<file path="src/rtl/uart_pkg.sv">
// Shared types and frame constants for the UART transmit path.
package uart_pkg;

    typedef enum logic [2:0] {
        TX_INIT,
        TX_IDLE,
        TX_FETCH,
        TX_LOAD,
        TX_SEND
    } tx_state_e;

    // Payload width, baud ticks per frame (start + 8 data + parity + stop),
    // and the number of those ticks that advance the shift register.
    localparam int UART_DATA_W      = 8;
    localparam int UART_FRAME_TICKS = 11;
    localparam int UART_SHIFT_TICKS = 10;

endpackage

</file>
<file path="src/rtl/uart_baud_counter.sv">
// Bit-period counter: counts 0..div while enabled and raises tick for the
// single cycle in which the count equals div, then wraps to zero.
module uart_baud_counter #(
    parameter int DIV_W = 16
) (
    input  logic             clk,
    input  logic             reset,
    input  logic             clear,
    input  logic             en,
    input  logic [DIV_W-1:0] div,
    output logic             tick
);

    logic [DIV_W-1:0] cnt;

    assign tick = en && (cnt == div);

    // Count up while enabled; wrap on tick, restart on clear or reset.
    always_ff @(posedge clk) begin
        if (reset || clear) begin
            cnt <= '0;
        end else if (en) begin
            cnt <= tick ? '0 : cnt + DIV_W'(1);
        end
    end

endmodule

</file>
<file path="src/rtl/uart_tx_ctrl.sv">
// UART transmit controller: pops bytes from the Tx FIFO, latches byte and
// parity, then paces the downstream shift register with one load strobe and
// ten shift strobes per 11-bit frame (start, d0..d7, parity, stop).
// Optional feature macro: UART_TX_PARITY_EN. When undefined the parity slot
// carries a constant 1 (acts as a second stop bit) and parity_odd is unused.
module uart_tx_ctrl
    import uart_pkg::*;
#(
    parameter int DIV_W = 16
) (
    input  logic                   clk,
    input  logic                   reset,
    input  logic                   tx_en,
    input  logic [DIV_W-1:0]       baud_div,
    input  logic                   parity_odd,
    input  logic                   fifo_empty,
    input  logic [UART_DATA_W-1:0] fifo_data,
    output logic                   fifo_rd_en,
    output logic [UART_DATA_W-1:0] tx_data,
    output logic                   parity_bit,
    output logic                   load_en,
    output logic                   shift_en,
    output logic                   tx_busy,
    output logic                   tx_done
);

    tx_state_e        state;
    tx_state_e        state_nxt;
    logic [DIV_W-1:0] div_q;
    logic [3:0]       bit_cnt;
    logic             tick;
    logic             last_tick;
    logic             pop_req;
    logic             parity_nxt;

`ifdef UART_TX_PARITY_EN
    function automatic logic calc_parity(input logic [UART_DATA_W-1:0] b,
                                         input logic odd);
        return odd ? ~^b : ^b;
    endfunction

    assign parity_nxt = calc_parity(fifo_data, parity_odd);
`else
    logic parity_odd_unused;
    assign parity_odd_unused = parity_odd;
    assign parity_nxt        = 1'b1;
`endif

    // The baud counter is cleared while loading so the start bit gets a
    // full period, and only runs while the frame is on the line.
    uart_baud_counter #(
        .DIV_W (DIV_W)
    ) u_baud (
        .clk   (clk),
        .reset (reset),
        .clear (state == TX_LOAD),
        .en    (state == TX_SEND),
        .div   (div_q),
        .tick  (tick)
    );

    // bit_cnt holds the number of ticks already seen, so the eleventh tick
    // arrives with bit_cnt at FRAME_TICKS-1.
    assign last_tick = tick && (bit_cnt == 4'(UART_FRAME_TICKS - 1));
    assign pop_req   = tx_en && !fifo_empty;

    // Next-state decode; the FIFO pop is a Mealy output of IDLE.
    always_comb begin
        state_nxt  = state;
        fifo_rd_en = 1'b0;
        case (state)
            TX_INIT:  state_nxt = TX_IDLE;
            TX_IDLE: begin
                if (pop_req) begin
                    fifo_rd_en = !reset;
                    state_nxt  = TX_FETCH;
                end
            end
            TX_FETCH: state_nxt = TX_LOAD;
            TX_LOAD:  state_nxt = TX_SEND;
            TX_SEND: begin
                if (last_tick) begin
                    state_nxt = TX_IDLE;
                end
            end
            default:  state_nxt = TX_INIT;
        endcase
    end

    // Strobes are held low while reset is asserted so an aborted frame
    // cannot pop, load or shift; the INIT shift fires once reset releases
    // and drives the freshly reset (low) line bit high.
    assign load_en  = !reset && (state == TX_LOAD);
    assign shift_en = !reset &&
                      ((state == TX_INIT) ||
                       ((state == TX_SEND) && tick &&
                        (bit_cnt < 4'(UART_SHIFT_TICKS))));
    assign tx_done  = !reset && (state == TX_SEND) && last_tick;
    assign tx_busy  = (state == TX_FETCH) || (state == TX_LOAD) ||
                      (state == TX_SEND);

    // Control state: FSM, divisor snapshot and tick counter.
    always_ff @(posedge clk) begin
        if (reset) begin
            state   <= TX_INIT;
            div_q   <= '0;
            bit_cnt <= '0;
        end else begin
            state <= state_nxt;
            if (state == TX_LOAD) begin
                div_q   <= baud_div;
                bit_cnt <= '0;
            end else if ((state == TX_SEND) && tick) begin
                bit_cnt <= bit_cnt + 4'd1;
            end
        end
    end

    // Byte and parity capture; FIFO read data is valid during FETCH.
    always_ff @(posedge clk) begin
        if (reset) begin
            tx_data    <= '0;
            parity_bit <= 1'b1;
        end else if (state == TX_FETCH) begin
            tx_data    <= fifo_data;
            parity_bit <= parity_nxt;
        end
    end

endmodule

</file>
<file path="config.mk">
export PLATFORM = asap7
export DESIGN_NAME = uart_tx_ctrl
export DESIGN_NICKNAME = d
export VERILOG_FILES = /design/src/rtl/uart_pkg.sv /design/src/rtl/uart_baud_counter.sv /design/src/rtl/uart_tx_ctrl.sv
export SDC_FILE = /design/constraint.sdc
export NUM_CORES = 1
export LEC_CHECK = 0
export BUFFER_PORTS_ARGS = -buffer_cell BUFx2_ASAP7_75t_R
export CORE_MARGIN = 0.5
export CORE_UTILIZATION = 40
export CORNER = BC
export DETAILED_ROUTE_END_ITERATION = 8
export SYNTH_ARGS = -nofsm -noshare
export SYNTH_HDL_FRONTEND = slang
export SYNTH_SLANG_ARGS = --single-unit
</file>
<file path="constraint.sdc">
# times in ps, capacitances in fF
create_clock -name clk -period 220 [get_ports clk]
set_input_delay 44 -clock clk [delete_from_list [all_inputs] [get_ports clk]]
set_output_delay 44 -clock clk [all_outputs]
set_load 5 [all_outputs]
</file>
==> results of run 1 <==
==> worst max-delay path: stages (launching register included) <==
cell      delay (ps)
DFFHQNx2          50
XNOR2x2           24
AND5x1            26
AND5x1            26
AND5x1            30
AND2x4            17
BUFx6f            13
==> cell type report <==
type                            count  area [sq um]  share of cell area
Multi-Input combinational cell    149          16.8               0.399
Sequential cell                    47          13.7               0.326
Timing Repair Buffer               81          6.97               0.165
Tap cell                           66          1.92              0.0457
Inverter                           35          1.55              0.0367
Clock buffer                        8          1.11              0.0263
Tie cell                            1        0.0437             0.00104
==> state kept, by name, summed over array words and instances, names as in the netlist <==
signal,count
div_q,16
u_baud.cnt,16
tx_data,8
bit_cnt,4
state,3
==> stage by stage <==
step                       util  setup TNS, ps
after floorplan               -              0
after global placement    0.492          -17.8
after detailed placement  0.492          -18.6
after CTS                 0.520          -87.3
after global routing      0.528           -119
final                     0.528          -87.8
==> what timing repair did <==
item / in CTS / in global routing
pin swaps: 8 / 19
hold buffers: 0 / 0
hold endpoints to repair: 0 / 0
gates resized for setup: 12 / 6
setup buffers: 10 / 5
endpoints found under the setup margin: 4 / 8
==> worst max-delay path by stage <==
stage / slack [ps] / end / depth (start not counted)
2_1_floorplan: 3 / tx_done / 5
3_3_place_gp: -10 / tx_done / 6
3_5_place_dp: -11 / tx_done / 6
4_1_cts: -52 / tx_done / 6
5_1_grt: -59 / tx_done / 6
6_report: -52 / tx_done / 6
==> synthesized netlist by cell type, drive strengths merged <==
library cell,instances
OAI21,5
AOI211,2
XOR2,5
XNOR2,16
AO22,16
OR5,5
OA211,12
AND4,5
INV,35
DFFHQN,47
AO32,1
OA21,5
OR4,4
AO21,3
NAND3,1
NOR2,4
OR3,9
TIEHI,1
AND3,13
NAND2,20
AND2,12
OR2,5
AND5,6
BUF,9
==> report_power, final <==
group	switching (uW)	internal [uW]	total, uW
sequential	8.24	340	348
combinational	63.4	67.7	131
clock	108	128	237
total	180	536	716
==> logic make-up (layout without fill, tap and decap cells) <==
| kind of cell | count (synthesis) | count (layout) | synth area share |
|---|---|---|---|
| xor+xnor | 21 | 21 | 0.103 |
| flops | 47 | 47 | 0.420 |
| buf+inv | 44 | 124 | 0.0680 |
| other cells | 1 | 1 | 0.00134 |
| simple gates | 84 | 84 | 0.244 |
| compound gates | 44 | 44 | 0.163 |
==> layer usage <==
layer  share of wire  GRT usage  vias to the layer above
M5             0.022     0.0161                        0
M4             0.066     0.0258                       22
M3              0.47      0.149                      108
M7                 0          0                        -
M6                 0          0                        0
M1                 -          -                      984
M2              0.44      0.185                     1211
==> flow_summary.ini, run 1 <==
[logic_synthesis]
avgSynthCellArea_sq_um = 0.135
yosys-top-cells-area = DFFHQNx1 (42%), XNOR2x2 (7.9%), AO22x1 (6.4%)
ys_types = 27
yosysSeqAreaShare = 0.420
yosys_warnings = 1
ys_ff_latch = 47
synth_top_area_frac = 0.420
syn-cell-area_sq_um = 32.6
synthesis.nets = 270
syn_inst = 241
synth_top_cell_by_area = DFFHQNx1

[placed_design]
place_area_sq_um = 39.3
gp_congestion = 0.501
io_buffer_count = 40
dp_slack_ps = -11.3
post-place-cells = 365
dpl.hpwl_um = 442

[flow_run]
drv_cap = 0

[hold_path]
min_path_type = in2reg
hold_end = state[1]
hold_depth = 2
hp-start = reset

[die]
die-area_sq_um = 101
die_y_um = 10.0
coreArea_sq_um = 79.9
rows = 33
die_w_um = 10.0
floorplan.initialDensity = 0.408
ioPinCount = 43

[critical_path]
start_kind = flop
reg2reg_from = u_baud.cnt[5]
r2r_slack_ps = 0.2
cp.required_ps = 176
crit_start = u_baud.cnt[5]
worstSetupEndpointType = output port
r2r.worst_path.cells = 7
regToRegEndpoint = u_baud.cnt[14]
path_max_fanout = 2
arrival_ps = 228
critPathKind = reg2out

[final_layout]
fillers = 437
antenna_cells = 0
final_common_cell = DFFHQNx1
areaGrowthSynthToFinish_pct = 29.2
design_area_sq_um = 42.1
layout_common_cells = DFFHQNx1 (46), BUFx2 (42), BUFx3 (38)
layout.cells.non_filler = 387
fin_nets = 349
drive_above_1_share = 0.467

[timing]
worstMarginPinSlew_ps = 102
fin_crit_sh = 1.24
layout_setup_ws_ps = -52.3
rsz0062_at_grt = true
setup_violations = 3
max_freq_mhz = 3670
final_max_slew_viol_count = 0
holdWs_ps = 9.32
clock_skew_ps = 4.69
min_period_ps = 272
relSlewSlack = 0.683
hold_viol_final = 0

[routing]
drc = 0
wl_m3_um = 276
wl_per_cell_um = 1.52
drt_pass1_iterations = 3
vias_per_cell = 6.01
wl_m4_um = 39
drtIter0Drc = 44
wl_m2_um = 259
dr_total_vias = 2325
routed_wl_um = 588
final_antenna_net_count = 0

[global_routing]
grt_overflow = 0
grt_first_pass_wirelength_um = 985
grt_max_degree = 21
grt_util_all_layers = 0.0771
grt_pass1_vias = 2158

[clock_network]
ctsLongestPathBuffers = 2
clock-sinks = 47
htree_levels = 2
ctsRootBufferMaster = BUFx2
numCtsBuffers = 5
clk_pin_slew_ps = 32
worstSkewPairLatency_ps = 42
cts_tree = done

[power]
leakagePower_uw = 0.0298
ir_drop_v = 0.00472
power_uw = 716
p_per_area_nw_per_um2 = 17000

[outcome]
violations = setup timing
outcome = finished, violations left
Power figures use the tool's default switching activity.
==> run 2: changes to the inputs <==
Settings changed: BUFFER_PORTS_ARGS -buffer_cell BUFx2_ASAP7_75t_R to -buffer_cell BUFx4_ASAP7_75t_R.
==> flow_summary.ini, run 2 (synthesis gave the netlist of run 1 again) <==
[clock_network]
cts_tree = done
clk_pin_slew_ps = 32
ctsRootBufferMaster = BUFx2
htree_levels = 2
worstSkewPairLatency_ps = 42
ctsLongestPathBuffers = 2
numCtsBuffers = 5
clock-sinks = 47

[timing]
min_period_ps = 273
clock_skew_ps = 4.77
final_max_slew_viol_count = 0
hold_viol_final = 0
layout_setup_ws_ps = -53.3
worstMarginPinSlew_ps = 101
rsz0062_at_grt = true
final.setup.tns_ps = -92.0
relSlewSlack = 0.684
max_freq_mhz = 3660
fin_crit_sh = 1.24
setup_violations = 3

[global_routing]
grt_first_pass_wirelength_um = 941
grt_util_all_layers = 0.0742
grt_max_degree = 21
grt_overflow = 0
grt_pass1_vias = 2104

[critical_path]
critPathTopFamily = simple AND/OR/NAND/NOR gates
cp_cell_sequence = XNOR2x2 > AND5x1 > AND5x1 > AND5x1 > AND2x4 > BUFx6f
critPathKind = reg2out
cp_common_cell = AND5x1
start_kind = flop
arrival_ps = 229
path_max_fanout = 2
worstSetupEndpointType = output port
cp.required_ps = 176
path_buf_inv = 1
crit_slowest_cell = DFFHQNx2
slowest_delay_ps = 48

[placed_design]
dpl.hpwl_um = 443
io_buffer_count = 40
gp_congestion = 0.514

[routing]
drt_pass1_iterations = 3
drc = 0
final_antenna_net_count = 0
routed_wl_um = 585
drtIter0Drc = 59
wl_per_cell_um = 1.54
vias_per_cell = 6.13
dr_total_vias = 2336

[outcome]
violations = setup timing
outcome = finished, violations left

[die]
die-area_sq_um = 101
coreArea_sq_um = 79.9
die_y_um = 10.0
rows = 33
die_w_um = 10.0
floorplan.initialDensity = 0.408
ioPinCount = 43

[final_layout]
layout_common_cells = DFFHQNx1 (46), BUFx4 (36), INVx1 (34)
antenna_cells = 0
areaGrowthSynthToFinish_pct = 29.4
final_common_cell = DFFHQNx1
top_regs = div_q (16), u_baud.cnt (16), tx_data (8)
fillers = 440
fin_nets = 343
drive_above_1_share = 0.457

[power]
power_uw = 631
leakagePower_uw = 0.0297
ir_drop_v = 0.00313
p_per_area_nw_per_um2 = 14900

[hold_path]
min_path_type = in2reg

[flow_run]
drv_cap = 0
==> run 2: timing repair <==
action,in CTS,in global routing
setup buffers,5,4
resized for setup,8,7
pin swaps,8,5
hold buffers,0,0
hold endpoints to repair,0,0
endpoints found under the setup margin,4,7
==> run 2: worst paths after layout <==
path / depth (start not counted) / slack (ps) / to / startpoint
worst max-delay path: 6 / -53 / tx_done / u_baud.cnt[5]
worst max register to register: 6 / -4 / u_baud.cnt[15] / u_baud.cnt[7]
worst min-delay path: 2 / 14 / state[1] / reset
worst min register to register: 2 / 48 / div_q[12] / div_q[12]
==> run 2: layout make-up <==
type,count,area (sq um),share of cell area
Timing Repair Buffer,75,7.55,0.179
Clock inverter,1,0.0729,0.00173
Clock buffer,7,0.510,0.0121
Sequential cell,47,13.7,0.325
Multi-Input combinational cell,149,16.8,0.399
Tap cell,66,1.92,0.0456
Tie cell,1,0.0437,0.00104
Inverter,35,1.55,0.0366
==> run 2: report_power, final <==
| part | leakage [uW] | switching, uW | total (uW) | internal (uW) |
|---|---|---|---|---|
| registers | 0.00777 | 8.07 | 347 | 339 |
| logic | 0.0216 | 61.8 | 134 | 72.4 |
| clock network | 0.000353 | 104 | 149 | 45.1 |
| total | 0.0297 | 174 | 631 | 457 |
==> run 2: worst register-to-register path, delay by kind of cell, from the launching register on <==
| family | cells | stage delay [ps] |
|---|---|---|
| xor gates and xnor gates | 1 | 27 |
| and+or+nand+nor | 4 | 124 |
| DFF | 1 | 48 |
| buffers and inverters | 1 | 18 |
==> run 2: through the flow <==
step                cells  hold WS, ps  cell area, sq um   util  setup WS, ps
detailed placement    366         47.0              40.6  0.508         -12.9
global placement      366         46.6              40.6  0.508         -11.6
floorplan             241         39.3              32.7      -          3.30
CTS                   379         13.1              41.8  0.523         -56.9
finish                381         14.1              42.2  0.528         -53.3
global route          381         11.6              42.2  0.528         -61.3
==> run 2: routing by layer <==
| metal | global-route usage | routed length, um |
|---|---|---|
| M7 | 0 | 0 |
| M6 | 0 | 0 |
| M5 | 0.0229 | 14 |
| M4 | 0.0229 | 44 |
| M3 | 0.142 | 272 |
| M2 | 0.176 | 254 |
==> run 3: changes to the inputs <==
Settings changed: CTS_BUF_LIST from default to BUFx16f_ASAP7_75t_R, GPL_ROUTABILITY_DRIVEN from default to 0.
==> flow_summary.ini, run 3 (synthesis gave the netlist of run 1 again) <==
[critical_path]
start_kind = flop
cp.required_ps = 176
arrival_ps = 215
worstSetupEndpointType = output port
critPathKind = reg2out
path_max_fanout = 2

[final_layout]
fin_util = 0.544
layout_common_cells = DFFHQNx1 (46), BUFx4 (38), INVx1 (36)
fin_nets = 346
design_area_sq_um = 43.4
top_regs = div_q (16), u_baud.cnt (16), tx_data (8)
drive_above_1_share = 0.453
final_common_cell = DFFHQNx1
layout.cells.non_filler = 384
antenna_cells = 0
areaGrowthSynthToFinish_pct = 33.2
fillers = 432

[die]
die_w_um = 10.0
ioPinCount = 43
coreArea_sq_um = 79.9
rows = 33
die_y_um = 10.0
die-area_sq_um = 101
floorplan.initialDensity = 0.408

[clock_network]
htree_levels = 2
clock-sinks = 47
ctsLongestPathBuffers = 2
ctsRootBufferMaster = BUFx16f
numCtsBuffers = 5
clk_pin_slew_ps = 10
cts_tree = done
worstSkewPairLatency_ps = 33

[power]
leakagePower_uw = 0.0311
ir_drop_v = 0.00559
p_per_area_nw_per_um2 = 19000

[routing]
vias_per_cell = 6.18
wl_per_cell_um = 1.52
routed_wl_um = 583
drtIter0Drc = 65
final_antenna_net_count = 0
drc = 0
dr_total_vias = 2375
drt_pass1_iterations = 3

[timing]
layout_setup_ws_ps = -38.9
setup_violations = 3
worstMarginPinSlew_ps = 101
clock_skew_ps = 3.08
hold_viol_final = 0
final_max_slew_viol_count = 0
relSlewSlack = 0.684
rsz0062_at_grt = true
max_freq_mhz = 3860
fin_crit_sh = 1.18
min_period_ps = 259
final.setup.tns_ps = -67.7

[hold_path]
min_path_type = in2reg

[global_routing]
grt_first_pass_wirelength_um = 942
grt_max_degree = 21
grt_pass1_vias = 2135
grt_util_all_layers = 0.0737
grt_overflow = 0

[placed_design]
post-place-cells = 366
dpl.hpwl_um = 443
place_area_sq_um = 40.6
io_buffer_count = 40

[outcome]
outcome = finished, violations left
violations = setup timing

[flow_run]
drv_cap = 0
-- run 3: cell types whose count changed in the layout (fill, tap and decap cells not counted) --
| cell | delta |
|---|---|
| NAND2x1 | +1 |
| BUFx3 | +4 |
| BUFx4 | +2 |
| NAND2x2 | -1 |
| BUFx2 | -7 |
| BUFx6f | -3 |
| BUFx16f | +5 |
| INVx1 | +2 |
-- run 3: what timing repair did --
action | 4_1_cts | 5_1_grt
pin swaps | 16 | 7
cloned | 0 | 0
gates resized for setup | 5 | 2
endpoints found under the setup margin | 4 | 4
setup buffers | 7 | 3
endpoints found under the hold margin | 0 | 0
hold buffers | 0 | 0
-- run 3: routing by layer --
metal	GRT usage	routed length (um)	part of all wire
M2	0.171	255	0.44
M3	0.143	279	0.48
M4	0.0225	36	0.062
M5	0.0229	12	0.021
M6	0	0	0
M7	0	0	0
-- run 3: path summary, 6_finish.rpt --
path         slack (ps)  startpoint  cells after the start        endpoint
min                  25       reset                      2        state[1]
max                 -39   div_q[12]                      6         tx_done
max reg2reg          -9    state[2]                      7  u_baud.cnt[15]
min reg2reg          48   div_q[13]                      2       div_q[13]
-- run 3: worst max-delay path, stage by stage (launching register included) --
cell	delay, ps
DFFHQNx1	41
XNOR2x2	25
AND5x1	30
AND5x1	27
AND5x1	30
AND2x4	16
BUFx6f	13
-- run 3: through the flow --
step                      setup WS, ps  hold WS (ps)  total power [uW]
after global routing             -43.1          26.5               843
after detailed placement         -12.9          47.0               490
final                            -38.9          25.5               826
after CTS                        -42.2          25.7               829
after global placement           -11.6          46.6               490
after floorplan                   3.30          39.3               444
-- run 3: cell type report --
type	count	area [sq um]	share of cell area
timing repair buffer	78	7.67	0.177
multi-input combinational	149	16.8	0.386
tie	1	0.0437	0.00101
sequential	47	13.7	0.316
inverter	35	1.55	0.0356
tap	66	1.92	0.0443
clock buffer	5	1.60	0.0369
clock inverter	3	0.160	0.00369
-- run 3: power by group --
group | internal [uW] | switching (uW)
Clock | 211 | 126
Sequential | 344 | 8.05
Combinational | 74.7 | 61.8
Total | 630 | 196
